### src/rtl/uart_rx_fifo.sv
// First-word-fall-through receive FIFO that captures each completed UART byte plus its error bit.
// One-cycle push latency, combinational head read; when full a new byte is dropped and overrun_flag is set sticky.
module uart_rx_fifo #(
  parameter int DEPTH  = 16,
  parameter int ADDR_W = 4
) (
  input  logic              clk,
  input  logic              rst,
  input  logic [7:0]        data_received,
  input  logic              data_corrupted_flag,
  input  logic              transmission_done_flag,
  input  logic              rd_en,
  input  logic              overrun_clr,
  output logic [7:0]        rd_data,
  output logic              rd_err,
  output logic              empty,
  output logic              full,
  output logic [ADDR_W:0]   count,
  output logic              overrun_flag
);

  localparam logic [ADDR_W:0] FULL_CNT = (ADDR_W + 1)'(DEPTH);

  logic [8:0]        mem [DEPTH];
  logic [ADDR_W-1:0] wp;
  logic [ADDR_W-1:0] rp;
  logic              done_d;
  logic              push;
  logic              do_pop;
  logic              do_push;
  logic              drop;

  always_comb begin
    empty   = (count == '0);
    full    = (count == FULL_CNT);
    push    = transmission_done_flag & ~done_d;
    do_pop  = rd_en & ~empty;
    do_push = push & (~full | do_pop);
    drop    = push & full & ~do_pop;
    rd_data = mem[rp][7:0];
    rd_err  = mem[rp][8];
  end

  // done_d resets high so a flag already asserted at reset release is not captured.
  always_ff @(posedge clk) begin
    if (rst) begin
      done_d       <= 1'b1;
      wp           <= '0;
      rp           <= '0;
      count        <= '0;
      overrun_flag <= 1'b0;
    end else begin
      done_d <= transmission_done_flag;
      if (do_push)
        wp <= wp + ADDR_W'(1);
      if (do_pop)
        rp <= rp + ADDR_W'(1);
      case ({do_push, do_pop})
        2'b10:   count <= count + (ADDR_W + 1)'(1);
        2'b01:   count <= count - (ADDR_W + 1)'(1);
        default: count <= count;
      endcase
      if (drop)
        overrun_flag <= 1'b1;
      else if (overrun_clr)
        overrun_flag <= 1'b0;
    end
  end

  always_ff @(posedge clk) begin
    if (do_push && !rst)
      mem[wp] <= {data_corrupted_flag, data_received};
  end

endmodule

### config.mk
export PLATFORM = ihp-sg13g2
export DESIGN_NAME = uart_rx_fifo
export DESIGN_NICKNAME = d
export VERILOG_FILES = /design/src/rtl/uart_rx_fifo.sv
export SDC_FILE = /design/constraint.sdc
export NUM_CORES = 1
export LEC_CHECK = 0
export ABC_AREA = 1
export BUFFER_PORTS_ARGS = -buffer_cell sg13g2_buf_2
export CORE_ASPECT_RATIO = 1.25
export CORE_MARGIN = 20
export CORE_UTILIZATION = 30
export DETAILED_ROUTE_END_ITERATION = 6
export SETUP_SLACK_MARGIN = 0.05
export SYNTH_ARGS = -nofsm -noshare
export SYNTH_HDL_FRONTEND = slang
export SYNTH_SLANG_ARGS = --single-unit
### constraint.sdc
create_clock -name clk -period 2.3 [get_ports clk]
set_clock_uncertainty 0.2 [all_clocks]
set_input_delay 0.115 -clock clk [delete_from_list [all_inputs] [get_ports clk]]
set_output_delay 0.115 -clock clk [all_outputs]
set_load 0.02 [all_outputs]
# After elaboration in Yosys (flattened, before gate mapping)
# Memories as Yosys holds them, arrays and structs flattened. A register that Yosys moved wholly into a read port is not among the register bits.
# Index checks and enable logic that the tools add are counted.
# word_totals
reg_bits,15
ramBits,144
output_inout_bits,17
n_memories,1
# classes
add_sub_neg,4
eq_ne,3
n_mux,7
bitwise,10
reduce_logical,5
# mem_list
memory,depth,word_bits,rd,rd_clocked_by_memory_dff,wr,line,rtl
mem,16,9,1,1,1,24,logic [8:0] mem [DEPTH];
# ops
op,count
5-bit case mux with 2 select lines,1
4-bit by 1-bit adder with 4-bit output (second input constant),2
4-bit 2-to-1 mux,2
5-bit by 1-bit adder with 5-bit output (second input constant),1
1-bit AND,5
5-bit == test (second input constant),1
5-bit zero test,1
5-bit by 1-bit subtractor with 5-bit output (second input constant),1
1-bit 2-to-1 mux,4
1-bit NOT,4
2-bit nonzero test,2
2-bit by 1-bit == test with 1-bit output (second input constant),1
2-bit == test (second input constant),1
1-bit logical AND,1
1-bit zero test,1
1-bit bitwise OR,1

# Depth between registers and ports, before layout
# Gate-level depths: netlist of run 1.
# logic_depth
word_depth,8
mapped_depth,15

# Least setup slack after synthesis of run 1
# No wires, ideal clock.
# synth_timing
kind,reg-to-reg
start,register count[0]
end,memory mem[7][8]
arrival_time_ns,1.123
path_slack_ns,0.848
path_stages_with_launch,15
period_less_slack_ns,1.452
cell_sequence,dfrbpq_1 -> nor2_2 -> nand2_2 -> nor3_2 -> nor2_2 -> inv_2 -> nor2_2 -> inv_2 -> nor2_2 -> inv_2 -> nor2_2 -> nand2_2 -> buf_8 -> buf_16 -> o21ai_1
# synth_via
elab_chain_cells,8
# synth_lines
item,line,rtl
"start, declared",18,"output logic [ADDR_W:0] count,"
"start signal, assigned",59,2'b10: count <= count + (ADDR_W + 1)'(1);
"start signal, assigned",60,2'b01: count <= count - (ADDR_W + 1)'(1);
"start signal, assigned",61,default: count <= count;
5-bit zero test,34,empty = (count == '0);
1-bit NOT,37,do_pop = rd_en & ~empty;
1-bit AND,37,
1-bit bitwise OR (*),38,do_push = push & (~full | do_pop);
1-bit AND (*),38,
1-bit logical AND (*),71,if (do_push && !rst)
1-bit 2-to-1 mux (*),71,
1-bit 2-to-1 mux (not written as such) (*),72,"mem[wp] <= {data_corrupted_flag, data_received};"
"end, declared",24,
# Every way passes the cells marked *; elsewhere a longest branch is shown, timed or not.

==> impl_metrics.env, run 1 <==
export IMPL_num_rows=64
export IMPL_outcome="complete, but fails checks"
export IMPL_dr_pass1_iters=4
export IMPL_cts_sink_count=163
export IMPL_clock_fmax_mhz=474
export IMPL_worst_skew_pair_late_latency_ps=370
export IMPL_layout_drive_gt1_share_pct=9.17
export IMPL_worst_slew_margin_rel_pct=87.6
export IMPL_power_total_mw=8.47
export IMPL_multi_input_comb_area_sq_um=5320
export IMPL_number_of_synthesized_register_bits=163
export IMPL_grt_pass1_vias=6529
export IMPL_timing_final_ws_setup_ps=189
export IMPL_num_antenna_cells=0
export IMPL_drv_cap=0
export IMPL_placement_setup_worst_slack_ps=509
export IMPL_post_drt_wl_per_cell_microns=21.9
export IMPL_first_pass_grt_wire_length_microns=42000
export IMPL_p_per_area_nw_per_um2=481
export IMPL_buffer_ports_inserted=30
export IMPL_worst_path_arrival_ps=1800
export IMPL_totalWireLength_microns=26600
export IMPL_worstSetupPathType="reg2out"
export IMPL_die_w_microns=238
export IMPL_core_area_sq_um=48000
export IMPL_placement_cell_area_sq_um=15800
export IMPL_cp_max_fo=8
export IMPL_seq_area_sq_um=7990
export IMPL_fillerInstances=3083
export IMPL_syn_instance_count=931
export IMPL_worstRegToRegCells=11
export IMPL_tap_cells=0
export IMPL_hpwl_microns=20100
export IMPL_final_max_slew_viol_count=0
export IMPL_ys_seq_area_share_pct=54.1
export IMPL_yosysWarnings=1
export IMPL_r2r_slack_ps=320
export IMPL_timing_critical_path_to="rd_data[4]"
export IMPL_gpl_final_weighted_congestion=0.497
export IMPL_grt_start_max_net_pins=17
export IMPL_cts_tree="done"
export IMPL_number_of_nets_with_antenna_violations_after_routing=0
export IMPL_cellLeakagePower_nw=1980
export IMPL_clock_path_buffers=3
export IMPL_synthesized_cell_area_sq_um=14800
export IMPL_drc=0
export IMPL_htree_levels=5
export IMPL_root_buffer="buf_8"
export IMPL_starting_density_pct=30.8
export IMPL_holdCritPathClass="reg2reg"
export IMPL_ys_types=26
export IMPL_timing_final_crit_period_ps=2110
export IMPL_vias=6630
export IMPL_timing_final_crit_share_pct=91.8
export IMPL_area_growth_syn_to_layout_pct=19.3
export IMPL_viasPerCell=5.47
export IMPL_worst_r2r_startpoint="count[0]"
export IMPL_cp_end_kind="output pin"
export IMPL_violations="max-fanout violations"
export IMPL_worst_ir_drop_vdd_uv=11600
export IMPL_die_area_sq_um=68700
export IMPL_post_route_design_area_sq_um=17600
export IMPL_antenna_found_initial=0
export IMPL_clkTransAtPathRegs_ps=20
export IMPL_worst_ep_required_time_ps=1990
export IMPL_pin_count=31
export IMPL_worst_hold_slack_ps=84.7
export IMPL_grtUsageTotal_pct=5.14
export IMPL_worstMarginPinSlew_ps=312
export IMPL_timing_final_setup_violations=0
export IMPL_rsz_0062_raised_after_global_routing="yes"
export IMPL_timing_final_hold_violations=0
export IMPL_nets=1224
export IMPL_syn_area_per_cell_sq_um=15.9
export IMPL_drv_fanout=1
export IMPL_cts_inserted_buffers=49
export IMPL_gr_total_overflow=0
export IMPL_reg_to_reg_endpoint="count[3]"
export IMPL_drt_iter0_markers=347
export IMPL_crit_path_start_kind="flop"
export IMPL_sum_of_negative_setup_slack_ps=0
export IMPL_ys_flop_type="dfrbpq_1"
export IMPL_dieHeight_microns=288
[layout make-up]
type,instances,area share [%]
repair buffers,137,6.77
inverters,76,2.40
clock inverters,3,0.0927
flip-flops and latches,163,45.3
tie cells,163,6.71
multi-input cells,620,30.2
clock buffers,49,8.53
[repair_timing]
action / CTS / global route
hold endpoints to repair: 83 / 0
setup buffers: 0 / 0
hold buffers: 15 / 0
resized for setup: 0 / 5
endpoints found under the setup margin: 0 / 7
[how the worst min path moves through the flow]
stage / from / endpoint / slack, ps / cells past startpoint
6_report: rp[3] / flop / 80 / 1
3_5_place_dp: rp[3] / rp[3] / 80 / 1
3_3_place_gp: mem[8][7] / mem[8][7] / 80 / 2
4_1_cts: transmission_done_flag / done_d / 60 / 3
2_1_floorplan: transmission_done_flag / done_d / 10 / 1
5_1_grt: transmission_done_flag / done_d / 70 / 3
[flip-flops by register name, indices dropped and copies added (netlist names), named ones only]
signal and count:
rp 4, mem 144, done_d 1, wp 4, overrun_flag 1, count 5
[worst max-delay path: stages, from the launching register on]
cell and delay (ps):
dfrbpq_1 230, inv_1 170, buf_2 170, buf_1 150
nand2_1 80, nand3_1 50, nand3_1 120, and2_1 120
a22oi_1 170, buf_2 160
[report_power, final]
| group | switching (mW) | total (mW) | internal [mW] |
|---|---|---|---|
| registers | 0.0776 | 4.13 | 4.05 |
| clock network | 0.933 | 3.00 | 2.06 |
| logic | 0.846 | 1.34 | 0.495 |
| total | 1.86 | 8.47 | 6.61 |
[synth_stat cells (3+ instances only)]
master,count,area [sq um]
and2_1,10,90.7
nand2_1,215,1560
buf_4,12,174
inv_1,71,386
o21ai_1,193,1750
buf_2,3,27.2
xnor2_1,3,43.5
nor2b_2,3,38.1
buf_8,17,401
nor2_2,6,65.3
inv_2,5,36.3
nand3_1,78,708
nand2b_1,26,236
nand2_2,9,98.0
buf_1,35,254
a22oi_1,4,43.4
buf_16,4,181
nor3_1,5,45.4
nor2_1,8,58.1
a21oi_1,53,481
dfrbpq_1,163,7990
[stage by stage]
step,cells,utilization (%)
floorplan,1093,-
global placement,1144,33.0
detailed placement,1144,33.0
CTS,1211,36.7
global route,1211,36.7
finish,1211,36.7
[kinds of logic (layout without fill, tap and decap cells)]
logic type,Yosys count,in the layout,share of synthesized area (%)
buffers and inverters,147,265,9.89
and+or+nand+nor,363,363,19.9
AOI/OAI and AO/OA,252,252,15.6
other,1,163,0.0491
xor gates and xnor gates,5,5,0.491
DFF,163,163,54.1
[metal layers]
metal / global-route usage [%] / vias to the layer above / wire length [microns]
Metal3: 7.48 / 102 / 10700
Metal1: - / 3572 / -
Metal4: 0 / 0 / 650
Metal2: 13.8 / 2956 / 15200
Metal5: 0 / - / 0
[cells in the final DEF, fill, tap and decap left out]
| cell | instances |
|---|---|
| a21oi_1 | 53 |
| dfrbpq_1 | 163 |
| nand2_1 | 215 |
| nand3_1 | 78 |
| nand2_2 | 9 |
| buf_2 | 35 |
| nor2b_1 | 1 |
| inv_2 | 5 |
| nor3_1 | 5 |
| buf_1 | 87 |
| buf_8 | 33 |
| a21oi_2 | 2 |
| and2_1 | 10 |
| xnor2_1 | 3 |
| dlygate4sd3_1 | 15 |
| nor2_1 | 8 |
| nand2b_1 | 26 |
| nor3_2 | 2 |
| xor2_1 | 2 |
| nor2b_2 | 3 |
| inv_1 | 74 |
| tiehi | 163 |
| o21ai_1 | 193 |
| buf_16 | 16 |
| nor2_2 | 6 |
| a22oi_1 | 4 |
No activity file was read; power rests on OpenSTA's default activity.
==> run 2, diff against run 1 <==
==> constraint.sdc (replaced) <==
create_clock -name clk -period 1.8 [get_ports clk]
set_clock_uncertainty 0.2 [all_clocks]
set_input_delay 0.09 -clock clk [delete_from_list [all_inputs] [get_ports clk]]
set_output_delay 0.09 -clock clk [all_outputs]
set_load 0.02 [all_outputs]
==> impl_metrics.env, run 2 (synthesis results as in run 1) <==
export IMPL_grt_pass1_vias=6810
export IMPL_drc=0
export IMPL_number_of_nets_with_antenna_violations_after_routing=0
export IMPL_violations="max-fanout violations"
export IMPL_antenna_found_initial=0
export IMPL_vias=6866
export IMPL_registers_top_by_ff_count="mem"
export IMPL_starting_density_pct=30.8
export IMPL_clock_fmax_mhz=571
export IMPL_post_drt_wl_per_cell_microns=22.6
export IMPL_totalWireLength_microns=28200
export IMPL_outcome="complete, but fails checks"
export IMPL_drt_iter0_markers=333
export IMPL_die_w_microns=238
export IMPL_worstSetupPathType="reg2out"
export IMPL_timing_critical_path_slowest_stage_cell="dfrbpq_2"
export IMPL_worst_ir_drop_vdd_uv=10800
export IMPL_cp_end_kind="output pin"
export IMPL_final_cell_mix="198 x nand2_1, 193 x o21ai_1, 163 x tiehi, 158 x dfrbpq_1, 78 x nand3_1"
export IMPL_placement_setup_worst_slack_ps=172
export IMPL_sum_of_negative_setup_slack_ps=0
export IMPL_dieHeight_microns=288
export IMPL_worst_slew_margin_rel_pct=90.1
export IMPL_critPathMaxStageDelay_ps=200
export IMPL_clkTransAtPathRegs_ps=30
export IMPL_clock_path_buffers=3
export IMPL_htree_levels=5
export IMPL_critical_path_cell_chain="buf_8 > buf_4 > nand2_1 > nand3_1 > nand3_1 > and2_2 > a22oi_1 > buf_2"
export IMPL_critical_path_most_common_cell="nand3_1"
export IMPL_gr_total_overflow=0
export IMPL_seq_area_sq_um=7990
export IMPL_timing_final_ws_setup_ps=47.6
export IMPL_largest_reg_flops=144
export IMPL_cp_max_fo=7
export IMPL_hpwl_microns=20700
export IMPL_num_antenna_cells=0
export IMPL_cts_sink_count=163
export IMPL_p_per_area_nw_per_um2=598
export IMPL_grtUsageTotal_pct=5.41
export IMPL_core_area_sq_um=48000
export IMPL_timing_final_crit_period_ps=1750
export IMPL_viasPerCell=5.51
export IMPL_rsz_0062_raised_after_global_routing="yes"
export IMPL_multi_input_comb_area_sq_um=5440
export IMPL_buffer_ports_inserted=30
export IMPL_worstMarginPinSlew_ps=247
export IMPL_cts_tree="done"
export IMPL_largestRegisters="mem: 144 flops, count: 5 flops"
export IMPL_worst_path_arrival_ps=1460
export IMPL_pin_count=31
export IMPL_worst_skew_pair_late_latency_ps=370
export IMPL_drv_fanout=1
export IMPL_die_area_sq_um=68700
export IMPL_area_growth_syn_to_layout_pct=28.4
export IMPL_worst_ep_required_time_ps=1510
export IMPL_timing_final_setup_violations=0
export IMPL_final_max_slew_viol_count=0
export IMPL_drv_cap=0
export IMPL_cellLeakagePower_nw=1940
export IMPL_cts_inserted_buffers=49
export IMPL_root_buffer="buf_8"
export IMPL_timing_final_crit_share_pct=97.4
export IMPL_gpl_final_weighted_congestion=0.483
export IMPL_fillerInstances=2960
export IMPL_layout_drive_gt1_share_pct=16.3
export IMPL_most_common_cell_after_layout_fill_and_taps_aside="nand2_1"
export IMPL_num_rows=64
export IMPL_crit_path_start_kind="flop"
export IMPL_dr_pass1_iters=4
export IMPL_holdCritPathClass="in2reg"
export IMPL_first_pass_grt_wire_length_microns=43800
export IMPL_grt_start_max_net_pins=17
export IMPL_timing_final_hold_violations=0
export IMPL_nets=1260
export IMPL_tap_cells=0
-- run 2: cell types whose count changed in the layout (fill, tap and decap cells not counted), sizes merged --
cell	change
buf	+36
dlygate4sd2	+1
dlygate4sd3	-1
-- run 2: routing by layer --
| metal | vias up | wire length [microns] | GRT usage, % |
|---|---|---|---|
| Metal5 | - | 0 | 0 |
| Metal4 | 0 | 1110 | 0.0376 |
| Metal3 | 157 | 11000 | 7.76 |
| Metal2 | 3065 | 16000 | 14.6 |
| Metal1 | 3644 | - | - |
-- run 2: what timing repair did --
action,4_1_cts,5_1_grt
endpoints found under the hold margin,112,0
gates resized for setup,57,82
hold buffers,15,0
pin swaps,10,42
setup buffers,1,20
setup endpoints to repair,9,76
-- run 2: final cells by class --
cell class | count | area share (%)
sequential | 163 | 42.2
multi-input combinational | 620 | 28.7
timing repair buffer | 173 | 12.5
clock buffer | 49 | 7.93
tie | 163 | 6.24
inverter | 76 | 2.44
clock inverter | 3 | 0.0861
-- run 2: worst paths after layout --
check,slack (ps),endpoint,startpoint,cells after the start
min,60,done_d,transmission_done_flag,3
min reg2reg,90,mem[3][4],mem[3][4],2
max reg2reg,210,mem[3][8],count[2],13
max,50,rd_data[4],flop,8
-- run 2: where the power goes --
group          internal, mW  total [mW]  switching [mW]
logic                  1.03        2.23            1.19
registers              5.18        5.28          0.0977
clock network          2.64        3.84            1.20
total                  8.85        11.3            2.49
-- run 2: critical path: cells and delay by family (launching register included) --
family / cells / cell delay, ps
buffers and inverters: 3 / 370
and+or+nand+nor: 4 / 340
DFF: 1 / 200
AOI/OAI and AO/OA: 1 / 180
-- run 2: stage by stage --
step / cell area (sq um) / std cells / util [%] / total power [mW] / hold WS [ps]
6_report: 19000 / 1247 / 39.5 / 11.3 / 56.2
5_1_grt: 19000 / 1247 / 39.5 / 11.8 / 29.6
4_1_cts: 18100 / 1227 / 37.8 / 11.0 / 33.1
3_5_place_dp: 16000 / 1159 / 33.5 / 7.07 / 67.7
3_3_place_gp: 16000 / 1159 / 33.5 / 7.04 / 61.0
2_1_floorplan: 15900 / 1093 / - / 6.46 / -13.2
==> run 3, diff against run 2 <==
--- a/config.mk
+++ b/config.mk
@@ -7,10 +7,12 @@
 export LEC_CHECK = 0
 export ABC_AREA = 1
 export BUFFER_PORTS_ARGS = -buffer_cell sg13g2_buf_2
+export CAP_MARGIN = 40
 export CORE_ASPECT_RATIO = 1.25
 export CORE_MARGIN = 20
-export CORE_UTILIZATION = 30
+export CORE_UTILIZATION = 50
 export DETAILED_ROUTE_END_ITERATION = 6
+export PLACE_DENSITY = 0.72
 export SETUP_SLACK_MARGIN = 0.05
 export SYNTH_ARGS = -nofsm -noshare
 export SYNTH_HDL_FRONTEND = slang
==> constraint.sdc (replaced) <==
create_clock -name clk -period 1.8 [get_ports clk]
set_clock_uncertainty 0.2 [all_clocks]
set_input_delay 0.36 -clock clk [delete_from_list [all_inputs] [get_ports clk]]
set_output_delay 0.36 -clock clk [all_outputs]
set_load 0.02 [all_outputs]
==> impl_metrics.env, run 3 (synthesis results as in run 1) <==
export IMPL_outcome="complete, but fails checks"
export IMPL_violations="max-fanout violations, negative setup slack"
export IMPL_multi_input_comb_area_sq_um=5410
export IMPL_area_growth_syn_to_layout_pct=27.4
export IMPL_hpwl_microns=19600
export IMPL_dr_pass1_iters=4
export IMPL_seq_power_share_pct=47.1
export IMPL_drt_iter0_markers=392
export IMPL_drv_cap=0
export IMPL_internal_power_mw=8.77
export IMPL_most_common_cell_after_layout_fill_and_taps_aside="nand2_1"
export IMPL_num_rows=50
export IMPL_worstSetupPathType="reg2out"
export IMPL_net_switching_power_mw=2.44
export IMPL_dieHeight_microns=232
export IMPL_worstMarginPinSlew_ps=279
export IMPL_cellLeakagePower_nw=763
export IMPL_cts_inserted_buffers=49
export IMPL_grt_pass1_vias=6673
export IMPL_timing_final_setup_violations=9
export IMPL_pin_count=31
export IMPL_power_share_clock_pct=34.0
export IMPL_grt_start_max_net_pins=17
export IMPL_seq_area_sq_um=7990
export IMPL_first_pass_grt_wire_length_microns=42700
export IMPL_comb_power_share_pct=18.9
export IMPL_worst_path_arrival_ps=1400
export IMPL_totalWireLength_microns=27500
export IMPL_viasPerCell=5.47
export IMPL_core_area_sq_um=28900
export IMPL_starting_density_pct=51.0
export IMPL_p_per_area_nw_per_um2=596
export IMPL_rsz_0062_raised_after_global_routing="yes"
export IMPL_buffer_ports_inserted=30
export IMPL_cts_tree="done"
export IMPL_worst_ir_drop_vdd_uv=17300
export IMPL_dp_cells=1179
export IMPL_root_buffer="buf_8"
export IMPL_final_cell_mix="204 x nand2_1, 193 x o21ai_1, 163 x tiehi, 160 x dfrbpq_1, 78 x nand3_1"
export IMPL_worst_skew_pair_late_latency_ps=370
export IMPL_drc=0
export IMPL_clock_fmax_mhz=511
export IMPL_global_route_usage_metal3_pct=11.7
export IMPL_worst_slew_margin_rel_pct=88.9
export IMPL_gr_total_overflow=0
export IMPL_registers_top_by_ff_count="mem"
export IMPL_nets=1265
export IMPL_grt_metal4_usage_pct=0.117
export IMPL_globalRoutemetal2Util_pct=21.7
export IMPL_vias=6853
export IMPL_largestRegisters="mem: 144 flops, count: 5 flops"
export IMPL_tap_cells=0
export IMPL_layout_drive_gt1_share_pct=16.3
export IMPL_clkTransAtPathRegs_ps=30
export IMPL_timing_final_crit_period_ps=1960
export IMPL_cp_max_fo=6
export IMPL_crit_path_start_kind="flop"
export IMPL_fin_util_pct=65.0
export IMPL_htree_levels=5
export IMPL_die_area_sq_um=45000
export IMPL_num_antenna_cells=0
export IMPL_gpl_final_weighted_congestion=0.504
export IMPL_drv_fanout=1
export IMPL_clock_path_buffers=3
export IMPL_cts_sink_count=163
export IMPL_number_of_nets_with_antenna_violations_after_routing=0
export IMPL_antenna_found_initial=0
export IMPL_holdCritPathClass="in2reg"
export IMPL_largest_reg_flops=144
export IMPL_timing_final_crit_share_pct=109
export IMPL_timing_final_ws_setup_ps=-155
export IMPL_cp_end_kind="output pin"
export IMPL_fillerInstances=1424
export IMPL_swShare_pct=21.8
export IMPL_post_drt_wl_per_cell_microns=22.0
export IMPL_placement_setup_worst_slack_ps=28.2
export IMPL_grtUsageTotal_pct=8.13
export IMPL_layer_with_the_highest_usage="Metal2"
export IMPL_layout_cells_non_filler=1252
export IMPL_die_w_microns=194
export IMPL_worst_ep_required_time_ps=1240
export IMPL_timing_final_hold_violations=0
export IMPL_final_max_slew_viol_count=0
## run 3: repair_timing
| item | in CTS | in global routing |
|---|---|---|
| hold buffers | 3 | 0 |
| gates resized for setup | 74 | 42 |
| gates cloned | 0 | 0 |
| endpoints found under the hold margin | 3 | 0 |
| endpoints found under the setup margin | 9 | 95 |
| pin swaps | 27 | 23 |
| setup buffers | 3 | 15 |
## run 3: metrics by stage
stage / setup TNS [ps] / power (mW) / cell area [sq um] / hold WS [ps]
finish: -1050 / 11.2 / 18800 / 42.6
CTS: -1200 / 11.1 / 18400 / 22.8
detailed placement: 0 / 7.08 / 16300 / 80.2
global placement: 0 / 7.04 / 16300 / 72.2
global route: -1980 / 11.6 / 18800 / 18.1
floorplan: 0 / 6.46 / 15900 / 57.1
## run 3: worst max-delay path: stages, from the launching register on
cell	delay [ps]
dfrbpq_2	210
buf_8	110
buf_16	80
buf_1	90
a21oi_1	80
o21ai_1	60
nand3_1	80
and2_1	100
a22oi_1	90
buf_2	130
## run 3: cell type report
| cell class | instances | share of cell area [%] |
|---|---|---|
| timing repair buffer | 178 | 12.1 |
| sequential | 163 | 42.5 |
| inverter | 76 | 2.30 |
| multi-input combinational | 620 | 28.7 |
| tie | 163 | 6.29 |
| clock inverter | 3 | 0.0868 |
| clock buffer | 49 | 7.99 |
## run 3: per-layer routing
metal	up-vias	routed length (microns)
Metal2	3018	15500
Metal1	3659	-
Metal4	2	1180
Metal5	-	8
Metal3	174	10800
## run 3: path summary, 6_finish.rpt
path / start / end / slack (ps) / cells after the start
worst min-delay path: rd_en / overrun_flag / 40 / 4
worst max register to register: count[2] / mem[9][4] / 130 / 13
worst min register to register: mem[1][6] / mem[1][6] / 90 / 2
worst max-delay path: flop / rd_data[5] / -160 / 9
## run 3: power by group through the flow
stage,combinational (mW),clock (mW),sequential (mW)
floorplan,1.15,0,5.31
global placement,1.73,0,5.31
detailed placement,1.77,0,5.31
CTS,1.99,3.86,5.28
global route,2.31,4.01,5.29
finish,2.11,3.82,5.28
